This run uses the ASAP7 PDK with modified .lib files. The gates' delay, capacitance and power values were changed, so the results differ from those of the original ASAP7. The other PDK files (.lef, .gds, wire RC) are unchanged.

===== src/rtl/inpad_filter_if.sv =====
// rtl/inpad_filter_if.sv - pad input bundle between the raw pad cells and the conditioning stage
// master drives pads and filter controls; slave is the inpad_filter itself.
interface inpad_filter_if #(
  parameter int WIDTH     = 4,
  parameter int FILT_BITS = 4
);
  logic [WIDTH-1:0]     pad_i;
  logic                 filt_en;
  logic [FILT_BITS-1:0] filt_thr;
  logic [WIDTH-1:0]     data_o;
  logic [WIDTH-1:0]     rise_o;
  logic [WIDTH-1:0]     fall_o;
  logic                 chg_o;

  modport master (
    output pad_i, filt_en, filt_thr,
    input  data_o, rise_o, fall_o, chg_o
  );

  modport slave (
    input  pad_i, filt_en, filt_thr,
    output data_o, rise_o, fall_o, chg_o
  );
endinterface


===== src/rtl/inpad_filter.sv =====
// rtl/inpad_filter.sv - pad synchroniser with per-bit glitch filter and edge strobes
// Each bit: SYNC_STAGES flop chain, stability counter against threshold T, registered strobes.
module inpad_filter #(
  parameter int               WIDTH       = 4,
  parameter int               SYNC_STAGES = 2,
  parameter int               FILT_BITS   = 4,
  parameter logic [WIDTH-1:0] RESET_VAL   = '0
) (
  input  logic           mclk,
  input  logic           reset_n,
  inpad_filter_if.slave  pad_bus
);

  localparam logic [FILT_BITS:0] ONE_W = (FILT_BITS+1)'(1);

  logic [WIDTH-1:0]     sync_q [SYNC_STAGES];
  logic [WIDTH-1:0]     data_q, data_d;
  logic [WIDTH-1:0]     data_dly_q;
  logic [FILT_BITS-1:0] cnt_q [WIDTH];
  logic [FILT_BITS-1:0] cnt_d [WIDTH];
  logic [WIDTH-1:0]     rise_q, fall_q;
  logic                 chg_q;
  logic [FILT_BITS-1:0] thr_eff;
  logic [WIDTH-1:0]     sync_last;

  assign sync_last = sync_q[SYNC_STAGES-1];

  // A zero threshold behaves like one, and bypass is simply T = 1.
  always_comb begin
    thr_eff = FILT_BITS'(1);
    if (pad_bus.filt_en && (pad_bus.filt_thr != '0)) begin
      thr_eff = pad_bus.filt_thr;
    end
  end

  always_comb begin
    data_d = data_q;
    for (int i = 0; i < WIDTH; i++) begin
      cnt_d[i] = '0;
      if (sync_last[i] != data_q[i]) begin
        // >= so that a lowered threshold fires on an in-flight count at once
        if (({1'b0, cnt_q[i]} + ONE_W) >= {1'b0, thr_eff}) begin
          data_d[i] = sync_last[i];
        end else begin
          cnt_d[i] = cnt_q[i] + FILT_BITS'(1);
        end
      end
    end
  end

  always_ff @(posedge mclk or negedge reset_n) begin
    if (!reset_n) begin
      for (int s = 0; s < SYNC_STAGES; s++) begin
        sync_q[s] <= RESET_VAL;
      end
      for (int i = 0; i < WIDTH; i++) begin
        cnt_q[i] <= '0;
      end
      data_q     <= RESET_VAL;
      data_dly_q <= RESET_VAL;
      rise_q     <= '0;
      fall_q     <= '0;
      chg_q      <= 1'b0;
    end else begin
      sync_q[0] <= pad_bus.pad_i;
      for (int s = 1; s < SYNC_STAGES; s++) begin
        sync_q[s] <= sync_q[s-1];
      end
      for (int i = 0; i < WIDTH; i++) begin
        cnt_q[i] <= cnt_d[i];
      end
      data_q     <= data_d;
      // Strobes trail the data_o update by one edge; data_dly_q matches reset so release is silent.
      data_dly_q <= data_q;
      rise_q     <= data_q & ~data_dly_q;
      fall_q     <= ~data_q & data_dly_q;
      chg_q      <= |(data_q ^ data_dly_q);
    end
  end

  assign pad_bus.data_o = data_q;
  assign pad_bus.rise_o = rise_q;
  assign pad_bus.fall_o = fall_q;
  assign pad_bus.chg_o  = chg_q;

endmodule


===== src/flat_wrapper.sv =====
// flat-port wrapper written by rule: the top's interface ports become plain ports
module inpad_filter_flat 
#(
  parameter int               WIDTH       = 4,
  parameter int               SYNC_STAGES = 2,
  parameter int               FILT_BITS   = 4,
  parameter logic [WIDTH-1:0] RESET_VAL   = '0
)
  (mclk, reset_n, pad_bus_pad_i, pad_bus_filt_en, pad_bus_filt_thr, pad_bus_data_o, pad_bus_rise_o, pad_bus_fall_o, pad_bus_chg_o);
  inpad_filter_if #(.WIDTH(WIDTH), .FILT_BITS(FILT_BITS)) pad_bus_i ();
  input  logic mclk;
  input  logic reset_n;
  input wire logic [$bits(pad_bus_i.pad_i)-1:0] pad_bus_pad_i;
  input wire logic [$bits(pad_bus_i.filt_en)-1:0] pad_bus_filt_en;
  input wire logic [$bits(pad_bus_i.filt_thr)-1:0] pad_bus_filt_thr;
  output wire logic [$bits(pad_bus_i.data_o)-1:0] pad_bus_data_o;
  output wire logic [$bits(pad_bus_i.rise_o)-1:0] pad_bus_rise_o;
  output wire logic [$bits(pad_bus_i.fall_o)-1:0] pad_bus_fall_o;
  output wire logic [$bits(pad_bus_i.chg_o)-1:0] pad_bus_chg_o;
  assign pad_bus_i.pad_i = pad_bus_pad_i;
  assign pad_bus_i.filt_en = pad_bus_filt_en;
  assign pad_bus_i.filt_thr = pad_bus_filt_thr;
  assign pad_bus_data_o = pad_bus_i.data_o;
  assign pad_bus_rise_o = pad_bus_i.rise_o;
  assign pad_bus_fall_o = pad_bus_i.fall_o;
  assign pad_bus_chg_o = pad_bus_i.chg_o;
  inpad_filter #(.WIDTH(WIDTH), .SYNC_STAGES(SYNC_STAGES), .FILT_BITS(FILT_BITS), .RESET_VAL(RESET_VAL)) u_core (.mclk(mclk), .reset_n(reset_n), .pad_bus(pad_bus_i));
endmodule

===== config.mk =====
export PLATFORM = asap7
export DESIGN_NAME = inpad_filter_flat
export DESIGN_NICKNAME = d
export VERILOG_FILES = /design/src/rtl/inpad_filter_if.sv /design/src/rtl/inpad_filter.sv /design/src/flat_wrapper.sv
export SDC_FILE = /design/constraint.sdc
export NUM_CORES = 1
export LEC_CHECK = 0
export BC_NLDM_LIB_FILES = /design/modified/asap7sc7p5t_AO_RVT_FF_nldm_211120.lib /design/modified/asap7sc7p5t_INVBUF_RVT_FF_nldm_220122.lib /design/modified/asap7sc7p5t_OA_RVT_FF_nldm_211120.lib /design/modified/asap7sc7p5t_SIMPLE_RVT_FF_nldm_211120.lib /design/modified/asap7sc7p5t_SEQ_RVT_FF_nldm_220123.lib
export BUFFER_PORTS_ARGS = -buffer_cell BUFx2_ASAP7_75t_R
export CORE_UTILIZATION = 60
export CORNER = BC
export CTS_CLUSTER_DIAMETER = 15
export DETAILED_ROUTE_END_ITERATION = 7
export PLACE_DENSITY = 0.88
export SYNTH_ARGS = -nofsm -noshare
export SYNTH_HDL_FRONTEND = slang
export SYNTH_SLANG_ARGS = --single-unit

===== constraint.sdc =====
# times in ps, capacitances in fF
create_clock -name mclk -period 370 [get_ports mclk]
set_input_delay 74 -clock mclk [delete_from_list [all_inputs] [get_ports mclk]]
set_output_delay 74 -clock mclk [all_outputs]
set_load 5 [all_outputs]

===== asap7_excerpts/config.mk =====
# From asap7/config.mk (excerpt)
# A value set with ?= is a default, which the design's own settings replace.
export DONT_USE_CELLS          = *x1p*_ASAP7* *xp*_ASAP7*
export DONT_USE_CELLS          += SDF* ICG*
export PLACE_DENSITY ?= 0.60
export MIN_ROUTING_LAYER       ?= M2
export MIN_CLK_ROUTING_LAYER   ?= M4
export MAX_ROUTING_LAYER       ?= M7

===== asap7_excerpts/tech.lef =====
# From asap7/lef/asap7_tech_1x_201209.lef (excerpt)
LAYER M2
  TYPE ROUTING ;
  DIRECTION HORIZONTAL ;
  WIDTH 0.018 ;
  PITCH 0.045 0.036 ;
END M2
LAYER M3
  TYPE ROUTING ;
  DIRECTION VERTICAL ;
  PITCH 0.036 ;
  WIDTH 0.018 ;
END M3
LAYER M4
  TYPE ROUTING ;
  DIRECTION HORIZONTAL ;
  PITCH 0.048 ;
  WIDTH 0.024 ;
END M4
LAYER M5
  TYPE ROUTING ;
  DIRECTION VERTICAL ;
  PITCH 0.048 ;
  WIDTH 0.024 ;
END M5
LAYER M6
  TYPE ROUTING ;
  DIRECTION HORIZONTAL ;
  PITCH 0.064 ;
  WIDTH 0.032 ;
END M6
LAYER M7
  TYPE ROUTING ;
  DIRECTION VERTICAL ;
  PITCH 0.064 ;
  WIDTH 0.032 ;
  TYPE ROUTING ;
  DIRECTION VERTICAL ;
END M7
# From asap7/lef/asap7sc7p5t_28_R_1x_220121a.lef (excerpt)
SITE asap7sc7p5t
  CLASS CORE ;
  SIZE 0.054 BY 0.270 ;
END asap7sc7p5t

===== asap7_excerpts/setRC.tcl =====
# From asap7/setRC.tcl (excerpt)
# kohm/um and fF/um, for estimates until the routed wires are extracted.
set_layer_rc -layer M2 -resistance 4.62311E-02 -capacitance 1.84542E-01
set_layer_rc -layer M3 -resistance 3.63251E-02 -capacitance 1.53955E-01
set_layer_rc -layer M4 -resistance 2.03083E-02 -capacitance 1.89434E-01
set_layer_rc -layer M5 -resistance 1.93005E-02 -capacitance 1.71593E-01
set_layer_rc -layer M6 -resistance 1.18619E-02 -capacitance 1.76146E-01
set_layer_rc -layer M7 -resistance 1.25311E-02 -capacitance 1.47030E-01
set_wire_rc -signal -resistance 3.23151E-02 -capacitance 1.73323E-01
set_wire_rc -clock -resistance 5.13971E-02 -capacitance 1.44549E-01

===== asap7_excerpts/modified/cells.lib =====
/* Modified .lib (not the original ASAP7 values) */
/* An excerpt, not the whole library; the values are the modified ones that the flow read. It holds,
   for a selection of cell families, the type with the most total area after synthesis of the first
   run. It also covers part of the worst setup path after synthesis of the first run. Delay tables
   are given for some arcs of that path, cut to the rows and columns near its slews and loads. Of an
   arc's conditions, only those that set its delay on the path are kept. Further tables are
   examples, with their first few index points only. Units and nominal conditions, the same in each
   file, are given once. Everything else is left out. */
/* /design/modified/asap7sc7p5t_AO_RVT_FF_nldm_211120.lib (modified) */
library (asap7sc7p5t_AO_RVT_FF_nldm_211120) {
  delay_model : table_lookup;
  capacitive_load_unit (1,ff);
  leakage_power_unit : "1pW";
  time_unit : "1ps";
  voltage_unit : "1V";
  nom_voltage : 0.77;
  lu_table_template (delay_template_7x7_x1) {
    variable_1 : input_net_transition;
    variable_2 : total_output_net_capacitance;
  }
  cell (AO221x1_ASAP7_75t_R) {
    area : 0.1458;
    leakage_power () {
      value : 149.057;
    }
    pin (Y) {
      direction : output;
      function : "(A1 * A2) + (B1 * B2) + (C)";
    }
    pin (A1) {
      direction : input;
      capacitance : 0.702693;
    }
    pin (A2) {
      direction : input;
      capacitance : 0.656884;
    }
    pin (B1) {
      direction : input;
      capacitance : 0.764383;
    }
    pin (B2) {
      direction : input;
      capacitance : 0.720365;
    }
    pin (C) {
      direction : input;
      capacitance : 0.716112;
    }
  }
  cell (AOI21x1_ASAP7_75t_R) {
    area : 0.11664;
    pin (Y) {
      direction : output;
      function : "(!A1 * !B) + (!A2 * !B)";
      timing () {
        related_pin : "B";
        timing_sense : negative_unate;
        timing_type : combinational;
        when : "(A1 * !A2)";
        cell_fall (delay_template_7x7_x1) {
          index_1 ("40, 80");
          index_2 ("0.72, 1.44, 2.88, 5.76");
          values ( \
            "6.84275, 8.68395, 11.6625, 16.2708", \
            "8.74639, 11.123, 14.9079, 21.1437" \
          );
        }
      }
    }
    pin (A1) {
      direction : input;
      capacitance : 1.66132;
    }
    pin (A2) {
      direction : input;
      capacitance : 1.46029;
    }
    pin (B) {
      direction : input;
      capacitance : 1.66377;
    }
  }
}
/* /design/modified/asap7sc7p5t_INVBUF_RVT_FF_nldm_220122.lib (modified) */
library (asap7sc7p5t_INVBUF_RVT_FF_nldm_211120) {
  lu_table_template (delay_template_7x7_x1) {
    variable_1 : input_net_transition;
    variable_2 : total_output_net_capacitance;
  }
  power_lut_template (power_template_7x7_x1) {
    variable_1 : input_transition_time;
    variable_2 : total_output_net_capacitance;
  }
  cell (BUFx12f_ASAP7_75t_R) {
    area : 0.26244;
    pin (Y) {
      direction : output;
      function : "A";
      timing () {
        related_pin : "A";
        timing_sense : positive_unate;
        timing_type : combinational;
        cell_fall (delay_template_7x7_x1) {
          index_1 ("5, 10");
          index_2 ("5.76, 11.52");
          values ( \
            "11.0268, 12.599", \
            "12.4693, 14.0427" \
          );
        }
      }
    }
    pin (A) {
      direction : input;
      capacitance : 2.39361;
    }
  }
  cell (BUFx3_ASAP7_75t_R) {
    area : 0.08748;
    leakage_power () {
      value : 183.956;
    }
    pin (Y) {
      direction : output;
      function : "A";
    }
    pin (A) {
      direction : input;
      capacitance : 0.638032;
    }
  }
  cell (INVx1_ASAP7_75t_R) {
    area : 0.04374;
    leakage_power () {
      value : 75.9957;
    }
    pin (Y) {
      direction : output;
      function : "!A";
      timing () {
        related_pin : "A";
        timing_sense : negative_unate;
        timing_type : combinational;
        cell_rise (delay_template_7x7_x1) {
          index_1 ("5, 10");
          index_2 ("0.72, 1.44, 2.88");
          values ( \
            "3.91253, 5.40021, 8.31334", \
            "5.02593, 6.66703, 9.56703" \
          );
        }
      }
      internal_power () {
        related_pin : "A";
        rise_power (power_template_7x7_x1) {
          index_1 ("5, 10, 20");
          index_2 ("0.72, 1.44, 2.88");
          values ( \
            "0.140503, 0.144705, 0.148153", \
            "0.13528, 0.137809, 0.140369", \
            "0.137104, 0.138092, 0.138917" \
          );
        }
      }
    }
    pin (A) {
      direction : input;
      capacitance : 0.929854;
    }
  }
}
/* /design/modified/asap7sc7p5t_OA_RVT_FF_nldm_211120.lib (modified) */
library (asap7sc7p5t_OA_RVT_FF_nldm_211120) {
  lu_table_template (delay_template_7x7_x1) {
    variable_1 : input_net_transition;
    variable_2 : total_output_net_capacitance;
  }
  cell (OA21x2_ASAP7_75t_R) {
    area : 0.10206;
    leakage_power () {
      value : 344.524;
    }
    pin (Y) {
      direction : output;
      function : "(A1 * B) + (A2 * B)";
    }
    pin (A1) {
      direction : input;
      capacitance : 0.754396;
    }
    pin (A2) {
      direction : input;
      capacitance : 0.791158;
    }
    pin (B) {
      direction : input;
      capacitance : 0.776312;
    }
  }
  cell (OAI21x1_ASAP7_75t_R) {
    area : 0.11664;
    pin (Y) {
      direction : output;
      function : "(!A1 * !A2) + (!B)";
      timing () {
        related_pin : "B";
        timing_sense : negative_unate;
        timing_type : combinational;
        when : "(!A1 * A2)";
        cell_rise (delay_template_7x7_x1) {
          index_1 ("5, 10, 20");
          index_2 ("2.88, 5.76");
          values ( \
            "4.31663, 6.51835", \
            "5.26792, 7.49003", \
            "6.90561, 9.47762" \
          );
        }
      }
    }
    pin (A1) {
      direction : input;
      capacitance : 1.51184;
    }
    pin (A2) {
      direction : input;
      capacitance : 1.31628;
    }
    pin (B) {
      direction : input;
      capacitance : 1.68225;
    }
  }
}
/* /design/modified/asap7sc7p5t_SIMPLE_RVT_FF_nldm_211120.lib (modified) */
library (asap7sc7p5t_SIMPLE_RVT_FF_nldm_250407) {
  lu_table_template (delay_template_7x7) {
    variable_1 : input_net_transition;
    variable_2 : total_output_net_capacitance;
  }
  power_lut_template (power_template_7x7) {
    variable_1 : input_transition_time;
    variable_2 : total_output_net_capacitance;
  }
  cell (AND2x2_ASAP7_75t_R) {
    area : 0.08748;
    cell_leakage_power : 180.037;
    leakage_power () {
      value : 180.037;
    }
    pin (Y) {
      direction : output;
      function : "(A * B)";
    }
    pin (A) {
      direction : input;
      capacitance : 0.616424;
    }
    pin (B) {
      direction : input;
      capacitance : 0.628942;
    }
  }
  cell (AND3x1_ASAP7_75t_R) {
    area : 0.08748;
    pin (Y) {
      direction : output;
      function : "(A * B * C)";
      timing () {
        related_pin : "B";
        timing_sense : positive_unate;
        timing_type : combinational;
        cell_rise (delay_template_7x7) {
          index_1 ("5, 10, 20");
          index_2 ("0.72, 1.44, 2.88");
          values ( \
            "17.108, 19.7645, 24.3024", \
            "18.073, 20.7219, 25.2643", \
            "19.9709, 22.6345, 27.1861" \
          );
        }
      }
    }
    pin (A) {
      direction : input;
      capacitance : 0.712121;
    }
    pin (B) {
      direction : input;
      capacitance : 0.667567;
    }
    pin (C) {
      direction : input;
      capacitance : 0.703505;
    }
  }
  cell (FAx1_ASAP7_75t_R) {
    area : 0.20412;
    cell_leakage_power : 283.589;
    leakage_power () {
      value : 283.589;
    }
    pin (CON) {
      direction : output;
      function : "(!A * !B) + (!A * !CI) + (!B * !CI)";
    }
    pin (SN) {
      direction : output;
      function : "(A * B * !CI) + (A * !B * CI) + (!A * B * CI) + (!A * !B * !CI)";
      timing () {
        related_pin : "CON";
        timing_sense : negative_unate;
        timing_type : combinational_rise;
        when : "(!A * !B * CI)";
        cell_rise (delay_template_7x7) {
          index_1 ("40, 80");
          index_2 ("0.72, 1.44, 2.88");
          values ( \
            "16.6515, 21.0538, 28.2091", \
            "21.8325, 27.6352, 37.2531" \
          );
        }
      }
    }
    pin (A) {
      direction : input;
      capacitance : 2.30891;
    }
    pin (B) {
      direction : input;
      capacitance : 2.53344;
    }
    pin (CI) {
      direction : input;
      capacitance : 1.86596;
    }
  }
  cell (NAND2x1_ASAP7_75t_R) {
    area : 0.08748;
    cell_leakage_power : 113.185;
    leakage_power () {
      value : 113.185;
    }
    pin (Y) {
      direction : output;
      function : "(!A) + (!B)";
      timing () {
        related_pin : "A";
        timing_sense : negative_unate;
        timing_type : combinational;
        cell_rise (delay_template_7x7) {
          index_1 ("5, 10, 20");
          index_2 ("2.88, 5.76, 11.52");
          values ( \
            "11.6019, 18.1008, 31.009", \
            "13.0278, 19.5507, 32.4744", \
            "15.9494, 22.4841, 35.443" \
          );
        }
      }
    }
    pin (A) {
      direction : input;
      capacitance : 1.1653;
    }
    pin (B) {
      direction : input;
      capacitance : 1.16699;
    }
  }
  cell (NOR3x2_ASAP7_75t_R) {
    area : 0.2916;
    cell_leakage_power : 133.823;
    leakage_power () {
      value : 133.823;
    }
    pin (Y) {
      direction : output;
      function : "(!A * !B * !C)";
      timing () {
        related_pin : "A";
        timing_sense : negative_unate;
        timing_type : combinational;
        cell_rise (delay_template_7x7) {
          index_1 ("5, 10, 20");
          index_2 ("1.44, 2.88");
          values ( \
            "6.02253, 7.84361", \
            "7.22706, 9.05646", \
            "8.74659, 11.1478" \
          );
        }
      }
    }
    pin (A) {
      direction : input;
      capacitance : 3.24853;
    }
    pin (B) {
      direction : input;
      capacitance : 3.17569;
    }
    pin (C) {
      direction : input;
      capacitance : 2.94771;
    }
  }
  cell (OR2x2_ASAP7_75t_R) {
    area : 0.08748;
    cell_leakage_power : 265.93;
    leakage_power () {
      value : 265.93;
    }
    pin (Y) {
      direction : output;
      function : "(A) + (B)";
      timing () {
        related_pin : "A";
        timing_sense : positive_unate;
        timing_type : combinational;
        cell_rise (delay_template_7x7) {
          index_1 ("5, 10, 20");
          index_2 ("1.44, 2.88");
          values ( \
            "8.57022, 9.9834", \
            "9.50664, 10.9162", \
            "11.2715, 12.681" \
          );
        }
      }
    }
    pin (A) {
      direction : input;
      capacitance : 0.769319;
    }
    pin (B) {
      direction : input;
      capacitance : 0.766536;
    }
  }
  cell (TIEHIx1_ASAP7_75t_R) {
    area : 0.04374;
    cell_leakage_power : 2.36968;
    leakage_power () {
      value : 2.36968;
    }
    pin (H) {
      direction : output;
      function : "1";
    }
  }
  cell (XOR2x2_ASAP7_75t_R) {
    area : 0.16038;
    cell_leakage_power : 227.117;
    leakage_power () {
      value : 227.117;
    }
    pin (Y) {
      direction : output;
      function : "(A * !B) + (!A * B)";
      timing () {
        related_pin : "A";
        timing_sense : non_unate;
        timing_type : combinational;
        cell_rise (delay_template_7x7) {
          index_1 ("5, 10, 20");
          index_2 ("1.44, 2.88, 5.76");
          values ( \
            "12.6743, 14.0928, 16.5074", \
            "13.4794, 14.9001, 17.3143", \
            "14.8795, 16.3015, 18.7172" \
          );
        }
      }
      internal_power () {
        related_pin : "B";
        rise_power (power_template_7x7) {
          index_1 ("5, 10, 20");
          index_2 ("1.44, 2.88");
          values ( \
            "0.853255, 0.862167", \
            "0.845176, 0.855888", \
            "0.8406, 0.850648" \
          );
        }
      }
    }
    pin (A) {
      direction : input;
      capacitance : 1.24478;
    }
    pin (B) {
      direction : input;
      capacitance : 1.35217;
    }
  }
}
/* /design/modified/asap7sc7p5t_SEQ_RVT_FF_nldm_220123.lib (modified) */
library (asap7sc7p5t_SEQ_RVT_FF_nldm_220123) {
  lu_table_template (delay_template_7x7) {
    variable_1 : input_net_transition;
    variable_2 : total_output_net_capacitance;
  }
  power_lut_template (passive_power_template_7x1) {
    variable_1 : input_transition_time;
  }
  cell (DFFASRHQNx1_ASAP7_75t_R) {
    area : 0.37908;
    leakage_power () {
      value : 257.406;
    }
    pin (QN) {
      direction : output;
      function : "IQN";
      timing () {
        related_pin : "CLK";
        timing_sense : non_unate;
        timing_type : rising_edge;
        cell_rise (delay_template_7x7) {
          index_1 ("5, 10");
          index_2 ("0.72, 1.44, 2.88");
          values ( \
            "33.6189, 36.833, 42.1379", \
            "34.9977, 38.2209, 43.5284" \
          );
        }
      }
    }
    pin (CLK) {
      direction : input;
      capacitance : 0.488057;
      internal_power () {
        when : "(!D * !RESETN * !SETN * !QN)";
        rise_power (passive_power_template_7x1) {
          index_1 ("5, 10");
          values ( \
            "0.190665, 0.187906" \
          );
        }
      }
    }
    pin (D) {
      direction : input;
      capacitance : 0.604726;
    }
    pin (RESETN) {
      direction : input;
      capacitance : 0.778822;
    }
    pin (SETN) {
      direction : input;
      capacitance : 1.12953;
    }
    ff (IQN,IQNN) {
      clear : "!SETN";
      clocked_on : "CLK";
      next_state : "!D";
      preset : "!RESETN";
    }
  }
}

The following results are with the modified .lib, not the original.
# Use of the excerpt's cells after synthesis of the first run
synth_cell_usage:
  columns: ["cell_type", "count", "total_area_um2"]
  rows:
  - ["DFFASRHQNx1", 41, 15.542]
  - ["XOR2x2", 9, 1.443]
  - ["INVx1", 30, 1.312]
  - ["AND2x2", 14, 1.225]
  - ["AND3x1", 14, 1.225]
  - ["NOR3x2", 3, 0.875]
  - ["FAx1", 4, 0.816]
  - ["AO221x1", 5, 0.729]
  - ["OA21x2", 7, 0.714]
  - ["AOI21x1", 4, 0.467]
  - ["BUFx3", 4, 0.350]
  - ["OAI21x1", 3, 0.350]
  - ["OR2x2", 4, 0.350]
  - ["BUFx12f", 1, 0.262]
  - ["NAND2x1", 2, 0.175]
  - ["TIEHIx1", 1, 0.044]
  - ["other types (16)", 40, 4.666]
  - ["all cells", 186, 30.545]

# Slew, load and delay along the worst setup path after synthesis of the first run
# No wires, ideal clock.
synth_path_start:
  path_type: "input-to-reg"
  port_arrival_ps: 74.0
synth_path_arcs:
  columns: ["cell_type", "pins", "edges", "input_transition_ps", "fanout", "load_cap_fF", "cell_delay_ps"]
  rows:
  - ["BUFx12f", "A -> Y", "fall -> fall", 0.0, 8, 9.82, 10.7]
  - ["NAND2x1", "A -> Y", "fall -> rise", 7.6, 4, 9.45, 27.1]
  - ["FAx1", "CI -> CON", "rise -> fall", 52.0, 4, 3.49, 35.8]
  - ["FAx1", "CON -> SN", "fall -> rise", 49.1, 1, 1.66, 23.7]
  - ["AOI21x1", "B -> Y", "rise -> fall", 44.5, 1, 1.68, 9.5]
  - ["OAI21x1", "B -> Y", "fall -> rise", 12.1, 3, 3.28, 5.9]
  - ["AO21x1", "B -> Y", "rise -> rise", 14.9, 4, 2.71, 12.2]
  - ["AND3x1", "B -> Y", "rise -> rise", 12.7, 1, 0.60, 18.2]
synth_path_end:
  t_arrival_ps: 217.1
  required_ps: 356.5
  setup_slack_ps: 139.4

The following results are with the modified .lib, not the original.
==> results of run 1 <==
stage by stage:
stage	worst slack [ps]	total power [W]	utilization (%)
final	147.7	0.0004554	71.90
after global routing	141.1	0.0004731	71.90
after CTS	148.4	0.0004585	71.90
after detailed placement	113.2	0.0003678	70.08
after global placement	116.9	0.0003640	70.08
after floorplan	139.4	0.0003360	-
kinds of logic after synthesis:
group	Yosys count	synth area share, %
adders and majority gates	4	2.673
and+or+nand+nor	54	18.66
xor gates and xnor gates	13	6.826
AOI/OAI and AO/OA	37	14.27
other	1	0.1432
DFF	41	50.88
buffers and inverters	36	6.539
cell usage after synthesis (all sizes together), types with 2 or more instances:
cell type,number
AOI22,3
OA211,2
AND2,15
BUF,6
OAI22,3
INV,30
NOR2,7
NAND2,3
FA,4
AO221,5
XOR2,9
XNOR2,4
OAI21,3
AND3,14
DFFASRHQN,41
OA21,7
OR2,4
AOI21,4
AO21,8
NOR3,3
OR3,5
OR4,2
registers in the layout, indices dropped and copies added (netlist names):
name / count
u_core.sync_q: 4
u_core.pad_bus.chg_o: 1
u_core.pad_bus.fall_o: 4
u_core.pad_bus.rise_o: 4
u_core.cnt_q: 16
u_core.pad_bus.data_o: 4
u_core.data_dly_q: 4
u_core.sync_last: 4
power by group:
| group | leakage, nW | total [W] | switching, W | internal (W) |
|---|---|---|---|---|
| clock | 1.01 | 0.0000907 | 0.0000496 | 0.0000412 |
| combinational | 20.9 | 0.000208 | 0.000130 | 0.0000774 |
| sequential | 6.18 | 0.000157 | 0.0000477 | 0.000109 |
layer usage:
layer / global-route usage (%) / share of wire (%) / vias up
M6: 0 / 0 / 0
M4: 1.964 / 6.4 / 18
M7: 0 / 0 / -
M2: 13.90 / 36 / 1018
M1: - / - / 685
M5: 2.603 / 3.5 / 0
M3: 14.57 / 54 / 79
worst max-delay path: cells and delay by family:
kind	cells	cell delay, ps
AOI/OAI and AO/OA	3	29
adders and majority gates	1	63
buffers and inverters	1	20
and+or+nand+nor	2	54
cell type report:
class                      count  area (um2)
inverter                      30       1.312
tie                           41       1.793
timing repair buffer          23       1.677
sequential                    41       15.54
tap                           52       1.516
clock buffer                   8      0.9040
multi-input combinational    108       12.96
fill                         275       13.95
worst min path at each step:
stage,start,endpoint,slack (ps)
2_1_floorplan,u_core.sync_q[4]$_DFF_PN0_,u_core.sync_last[0]$_DFF_PN0_,28
3_3_place_gp,u_core.sync_q[4]$_DFF_PN0_,u_core.sync_last[0]$_DFF_PN0_,28
3_5_place_dp,u_core.sync_q[4]$_DFF_PN0_,u_core.sync_last[0]$_DFF_PN0_,29
4_1_cts,u_core.sync_q[4]$_DFF_PN0_,u_core.sync_last[0]$_DFF_PN0_,27
5_1_grt,u_core.sync_q[4]$_DFF_PN0_,u_core.sync_last[0]$_DFF_PN0_,27
6_report,u_core.sync_q[4]$_DFF_PN0_,u_core.sync_last[0]$_DFF_PN0_,27
==> flow_summary.yaml, run 1 <==
outcome:
  outcome: "complete, no violations"
die:
  io_pins: 24
  design.core.area_um2: 49.66
  start_util_pct: 61.51
  die_h_um: 9.135
  fp-row-count: 26
  die_area_um2: 83.45
  die_w_um: 9.135
routing:
  route.m4.wl_um: 27
  vias_per_cell: 5.941
  ant_nets: 0
  routedWlPerCell_um: 1.403
  route.m3.wl_um: 229
  drt-initial-drc-count: 45
  via_count: 1800
  first_pass_iters: 3
  routed_wl_um: 425
  wirelength_m2_um: 152
  drc: 0
timing:
  whs_ps: 26.52
  fin_crit_ps: 222.3
  timing_worst_slew_pin_value_ps: 133.3
  fin_skew_ps: 2.446
  fin_setup_tns_ps: 0
  fin_crit_sh_pct: 60.08
  slew_viol_final: 0
  setup_violations: 0
  fmax_ghz: 4.498
  hold_violations: 0
  rsz0062_at_grt: "false"
  slew_headroom_pct: 58.35
critical_path:
  critPathCaptureType: "flip-flop"
  cp.required_ps: 392
  crit_start: "pad_bus_filt_en"
  reg2reg_depth: 6
  setup.worst_path.class: "in -> reg"
  worst_ep_arrival_time_ps: 244
  crit_path_end: "u_core.cnt_q[10]$_DFF_PN0_"
  cp_cell_sequence: "BUFx2, NAND2x1, FAx1, AOI21x1, OAI21x1, AO21x1, AND3x1"
  r2r_end: "u_core.cnt_q[10]$_DFF_PN0_"
  worstReg2RegStart: "u_core.cnt_q[8]$_DFF_PN0_"
  crit_fanout: 8
  max_stage_delay_ps: 63
  r2r_slack_ps: 169
  critPathLaunchType: "input pin"
  slowest_stage: "FAx1"
cts:
  clk_path_buf_depth: 2
  post-cts-setup-buffers: 0
  cts_tree: "done"
  cts_root_buf: "BUFx2"
  cts_max_level: 2
  clk_latency_ps: 34
  cts_buffers: 5
  clk_pin_slew_ps: 22
  cts_resized: 0
  clock_sinks: 41
  cts_hold_buffers: 0
finish:
  n_antenna_cell: 0
  final_cell_mix: "41 x DFFASRHQNx1, 41 x TIEHIx1, 30 x INVx1"
  final_nets: 265
  final_area_um2: 35.71
  drive_gt1_share_pct: 32.27
  final_cells: 303
  area_delta_synth_final_pct: 16.90
place:
  dp_cells: 295
  gp_congestion: 0.5010
  hpwlAfterDp_um: 335.6
  dpl_cell_area_um2: 34.80
  io_buffers: 23
logic_synthesis:
  yosysWarnings: 1
  ys.flop_type: "DFFASRHQNx1"
  ys_types: 32
  netlist_instances: 186
  ys_seq_area_share_pct: 50.88
  synth.largest_area_cell: "DFFASRHQNx1"
  syn-cell-area_um2: 30.55
  synth_seq_cells: 41
  syn_area_per_cell_um2: 0.1642
  async_flop_share_pct: 100.0
  synthTopCellsByArea: "DFFASRHQNx1 51%, XOR2x2 4.7%, INVx1 4.3%"
  yosysTopAreaCellShare_pct: 50.88
global_route:
  track_usage_pct: 6.795
  grt_pass1_vias: 1816
  grt_overflow: 0
  grt_max_degree: 42
  grt_pass1_wl_um: 744
power_and_ir_drop:
  powerDensity_nw_per_um2: 12750
  leakage_nw: 28.14
  vdd_drop_max_v: 0.002785
worst_hold_path:
  min_path_cells: 1
  worstHoldPathType: "reg -> reg"
flow_run:
  maxCapViolCount: 0
Power figures use the tool's default switching activity.
==> run 2: changes to the inputs <==
--- a/config.mk
+++ b/config.mk
@@ -7,11 +7,11 @@
 export LEC_CHECK = 0
 export BC_NLDM_LIB_FILES = /design/modified/asap7sc7p5t_AO_RVT_FF_nldm_211120.lib /design/modified/asap7sc7p5t_INVBUF_RVT_FF_nldm_220122.lib /design/modified/asap7sc7p5t_OA_RVT_FF_nldm_211120.lib /design/modified/asap7sc7p5t_SIMPLE_RVT_FF_nldm_211120.lib /design/modified/asap7sc7p5t_SEQ_RVT_FF_nldm_220123.lib
 export BUFFER_PORTS_ARGS = -buffer_cell BUFx2_ASAP7_75t_R
-export CORE_UTILIZATION = 60
+export CORE_UTILIZATION = 59
 export CORNER = BC
 export CTS_CLUSTER_DIAMETER = 15
 export DETAILED_ROUTE_END_ITERATION = 7
-export PLACE_DENSITY = 0.88
+export PLACE_DENSITY = 0.87
 export SYNTH_ARGS = -nofsm -noshare
 export SYNTH_HDL_FRONTEND = slang
 export SYNTH_SLANG_ARGS = --single-unit
==> constraint.sdc (replaced) <==
# times in ps, capacitances in fF
create_clock -name mclk -period 230 [get_ports mclk]
set_input_delay 46 -clock mclk [delete_from_list [all_inputs] [get_ports mclk]]
set_output_delay 46 -clock mclk [all_outputs]
set_load 5 [all_outputs]
The following results are with the modified .lib, not the original.
==> run 2 against run 1 <==
Utilization about the same. Clock skew is 0.52 ps higher. Cell area rose by 0.69%. Routed wire length down 0.71%. Critical path depth down 1. First-iteration DRC count fell by 38%. Global-route usage is 0.15 points lower. Via count rose by 1.3%. Hold slack got worse by 19 ps. Clock power up 73%. Sequential share of layout area shrank 0.30 points. Critical endpoint unchanged.
==> flow_summary.yaml, run 2 (same netlist as run 1, synthesis figures left out) <==
outcome:
  outcome: "complete, no violations"
die:
  fp-row-count: 26
  die_h_um: 9.195
  die_area_um2: 84.55
  die_w_um: 9.195
  io_pins: 24
  design.core.area_um2: 50.04
  start_util_pct: 61.04
timing:
  fin_skew_ps: 2.967
  slew_viol_final: 0
  hold_violations: 0
  rsz0062_at_grt: "false"
  fin_crit_sh_pct: 87.84
  timing_worst_slew_pin_value_ps: 116.7
  fmax_ghz: 4.950
  slew_headroom_pct: 63.54
  fin_crit_ps: 202.0
  fin_setup_tns_ps: 0
  setup_violations: 0
global_route:
  grt_max_degree: 42
  grt_pass1_wl_um: 738
  track_usage_pct: 6.642
  grt_pass1_vias: 1734
  grt_overflow: 0
critical_path:
  setup.worst_path.class: "reg -> reg"
  r2r_end: "u_core.cnt_q[10]$_DFF_PN0_"
  worstReg2RegStart: "u_core.cnt_q[8]$_DFF_PN0_"
  critPathCaptureType: "flip-flop"
  reg2reg_depth: 6
  crit_fanout: 5
  worst_ep_arrival_time_ps: 234
  cp.required_ps: 262
  r2r_slack_ps: 28
  critPathLaunchType: "flip-flop"
cts:
  cts_root_buf: "BUFx2"
  clk_pin_slew_ps: 25
  clock_sinks: 41
  cts_hold_buffers: 0
  post-cts-setup-buffers: 0
  cts_max_level: 2
  clk_latency_ps: 35
  clk_path_buf_depth: 2
  cts_buffers: 5
  cts_resized: 0
  cts_tree: "done"
finish:
  final_cell_mix: "41 x DFFASRHQNx1, 41 x TIEHIx1, 30 x INVx1"
  fin_util_pct: 71.85
  n_antenna_cell: 0
  final_nets: 267
  regMostFlops: "u_core.cnt_q"
  drive_gt1_share_pct: 32.81
  seqCellArea_um2: 15.54
  multi_input_area_um2: 12.96
  num-fill-cells: 264
  area_delta_synth_final_pct: 17.71
  final_cells: 305
  largest_reg_flops: 16
routing:
  via_count: 1824
  ant_nets: 0
  drc: 0
  routed_wl_um: 422
  routedWlPerCell_um: 1.384
  drt-initial-drc-count: 28
  vias_per_cell: 5.980
  first_pass_iters: 2
place:
  io_buffers: 23
  dp_cells: 297
  hpwlAfterDp_um: 327.7
  gp_congestion: 0.5097
worst_hold_path:
  min_path_cells: 1
  worstHoldPathType: "in -> reg"
  hp-start: "pad_bus_pad_i[3]"
  min_to: "u_core.sync_q[7]$_DFF_PN0_"
power_and_ir_drop:
  leakage_nw: 28.51
  powerDensity_nw_per_um2: 20730
  power_w: 0.0007455
  vdd_drop_max_v: 0.004178
flow_run:
  maxCapViolCount: 0
run 2: cell types whose count changed in the layout (fill, tap and decap cells not counted), sizes merged:
cell,before,now
INV,30,31
BUF,31,32
run 2: how the worst max path moves through the flow:
stage	start	to	slack (ps)	depth (start not counted)
floorplan	pad_bus_filt_en	u_core.cnt_q[10]$_DFF_PN0_	27	7
global route	u_core.cnt_q[8]$_DFF_PN0_	u_core.cnt_q[10]$_DFF_PN0_	22	6
finish	u_core.cnt_q[8]$_DFF_PN0_	u_core.cnt_q[10]$_DFF_PN0_	28	6
global placement	pad_bus_filt_thr[3]	u_core.cnt_q[8]$_DFF_PN0_	20	7
detailed placement	pad_bus_filt_thr[3]	u_core.cnt_q[11]$_DFF_PN0_	17	7
CTS	u_core.cnt_q[8]$_DFF_PN0_	u_core.cnt_q[10]$_DFF_PN0_	29	6
run 2: layout make-up:
class | instances | share of cell area (%)
timing repair buffer | 25 | 5.150
tie | 41 | 4.988
multi-input combinational | 108 | 36.05
sequential | 41 | 43.23
clock inverter | 1 | 0.1622
clock buffer | 7 | 2.555
tap | 52 | 4.217
inverter | 30 | 3.650
run 2: routing by layer:
| metal | track usage (%) | wire length [um] |
|---|---|---|
| M4 | 1.950 | 31 |
| M3 | 13.91 | 222 |
| M6 | 0 | 0 |
| M7 | 0 | 0 |
| M2 | 14.20 | 153 |
| M5 | 2.385 | 15 |
run 2: report_power, final:
group / total (W) / internal [W] / switching (W)
sequential: 0.000245 / 0.000175 / 0.0000692
combinational: 0.000344 / 0.000127 / 0.000217
clock: 0.000157 / 0.0000704 / 0.0000863
run 2: per-stage QoR:
stage | hold WS, ps | worst slack [ps] | area, um2
global placement | 27.94 | 19.72 | 34.98
global route | 5.412 | 21.86 | 35.95
detailed placement | 28.34 | 17.16 | 34.98
floorplan | 27.84 | 27.38 | 32.29
CTS | 6.360 | 29.35 | 35.95
finish | 7.299 | 27.96 | 35.95
run 2: critical path, cell delays in order (launching register included):
cell and delay [ps]:
DFFASRHQNx1 59, NOR3x2 27, FAx1 61, AOI21x1 13, OAI21x1 9, AO21x1 15, AND3x1 13
==> run 3: changes to the inputs <==
--- a/config.mk
+++ b/config.mk
@@ -11,6 +11,7 @@
 export CORNER = BC
 export CTS_CLUSTER_DIAMETER = 15
 export DETAILED_ROUTE_END_ITERATION = 7
+export MAX_ROUTING_LAYER = M5
 export PLACE_DENSITY = 0.87
 export SYNTH_ARGS = -nofsm -noshare
 export SYNTH_HDL_FRONTEND = slang
The following results are with the modified .lib, not the original.
==> run 3 against run 2 <==
Combinational power about the same. Final cell count unchanged. Power increased by 4.4%. Non-clock buffer count unchanged. Register-to-register slack hardly changed.
==> flow_summary.yaml, run 3 (same netlist as run 1, synthesis figures left out) <==
routing:
  route.m4.wl_um: 23
  drt-initial-drc-count: 21
  ant_nets: 0
  drc: 0
  routed_wl_um: 410
  route.m3.wl_um: 220
  first_pass_iters: 3
  vias_per_cell: 5.695
  via_count: 1737
  wirelength_m2_um: 154
  routedWlPerCell_um: 1.344
timing:
  fin_skew_ps: 3.123
  slew_viol_final: 0
  fin_setup_tns_ps: 0
  fin_crit_sh_pct: 88.14
  rsz0062_at_grt: "false"
  setup_violations: 0
  fmax_ghz: 4.933
  whs_ps: 7.291
  hold_violations: 0
  timing_worst_slew_pin_value_ps: 120.8
  fin_crit_ps: 202.7
  setup_ws_ps: 27.28
  slew_headroom_pct: 62.26
finish:
  largest_reg_flops: 16
  regMostFlops: "u_core.cnt_q"
  final_cell_mix: "41 x DFFASRHQNx1, 41 x TIEHIx1, 30 x INVx1"
  drive_gt1_share_pct: 32.81
  final_cells: 305
  final_nets: 267
  area_delta_synth_final_pct: 18.66
  n_antenna_cell: 0
worst_hold_path:
  worstHoldPathType: "in -> reg"
die:
  die_area_um2: 84.55
  start_util_pct: 61.04
  design.core.area_um2: 50.04
  io_pins: 24
  fp-row-count: 26
  die_h_um: 9.195
  die_w_um: 9.195
place:
  gp_congestion: 0.5379
  place_ws_ps: 16.94
  io_buffers: 23
  dp_cells: 297
  hpwlAfterDp_um: 322.4
critical_path:
  cp.required_ps: 262
  critPathLaunchType: "flip-flop"
  setup.worst_path.class: "reg -> reg"
  critPathCaptureType: "flip-flop"
  worst_ep_arrival_time_ps: 235
  slowest_stage: "FAx1"
  crit_family: "adder cells"
  cp_cell_sequence: "NOR3x2, FAx1, AOI21x1, OAI21x1, AO21x1, AND3x1"
  max_stage_delay_ps: 61
  crit_fanout: 5
  critPathBufInv: 0
cts:
  cts_max_level: 2
  cts_hold_buffers: 0
  cts_tree: "done"
  cts_resized: 0
  cts_root_buf: "BUFx2"
  clk_path_buf_depth: 2
  clk_pin_slew_ps: 25
  clock_sinks: 41
  cts_buffers: 5
  post-cts-setup-buffers: 0
  clk_latency_ps: 35
power_and_ir_drop:
  leakage_nw: 28.95
  power_w: 0.0007781
  vdd_drop_max_v: 0.005940
  powerDensity_nw_per_um2: 21470
global_route:
  track_usage_pct: 8.444
  grt_pass1_wl_um: 713
  grt_max_degree: 42
  grt_pass1_vias: 1687
  grt_overflow: 0
flow_run:
  maxCapViolCount: 0
outcome:
  outcome: "complete, no violations"
==> run 3: cell count changes in the layout (fill, tap and decap cells not counted) <==
cell / before / now
BUFx12: 0 / 2
BUFx4f: 1 / 0
INVx2: 1 / 0
==> run 3: where the power goes <==
| part | internal [W] | leakage [nW] | switching (W) |
|---|---|---|---|
| Sequential | 0.000175 | 6.18 | 0.0000694 |
| Clock | 0.000103 | 1.59 | 0.0000862 |
| Combinational | 0.000127 | 21.2 | 0.000217 |
| Total | 0.000406 | 29.0 | 0.000372 |
==> run 3: area by class of cell <==
class | instances | area (um2)
repair buffers | 25 | 1.852
flip-flops and latches | 41 | 15.54
tie cells | 41 | 1.793
multi-input cells | 108 | 12.96
inverters | 30 | 1.312
well taps | 52 | 1.516
clock buffers | 8 | 1.268
fillers | 271 | 13.79
==> run 3: layer usage <==
layer | global-route usage (%) | share of wire, %
M7 | - | 0
M5 | 2.335 | 2.9
M2 | 13.47 | 38
M4 | 2.092 | 5.6
M3 | 13.72 | 54
M6 | - | 0
==> run 3: per-stage QoR <==
step	util [%]	instance area, um2
global placement	69.90	34.98
floorplan	-	32.29
global route	72.44	36.25
finish	72.44	36.25
CTS	72.44	36.25
detailed placement	69.90	34.98
==> run 3: worst paths after layout <==
kind	startpoint	to	slack, ps	cells past startpoint
worst max-delay path	u_core.cnt_q[8]$_DFF_PN0_	u_core.cnt_q[10]$_DFF_PN0_	27	6
worst min-delay path	pad_bus_pad_i[3]	u_core.sync_q[7]$_DFF_PN0_	7	1
worst max register to register	u_core.cnt_q[8]$_DFF_PN0_	u_core.cnt_q[10]$_DFF_PN0_	27	6
worst min register to register	u_core.sync_q[6]$_DFF_PN0_	u_core.sync_last[2]$_DFF_PN0_	26	1
max in group asynchronous	reset_n	u_core.pad_bus.fall_o[3]$_DFF_PN0_	175	1
min in group asynchronous	reset_n	u_core.cnt_q[1]$_DFF_PN0_	26	1
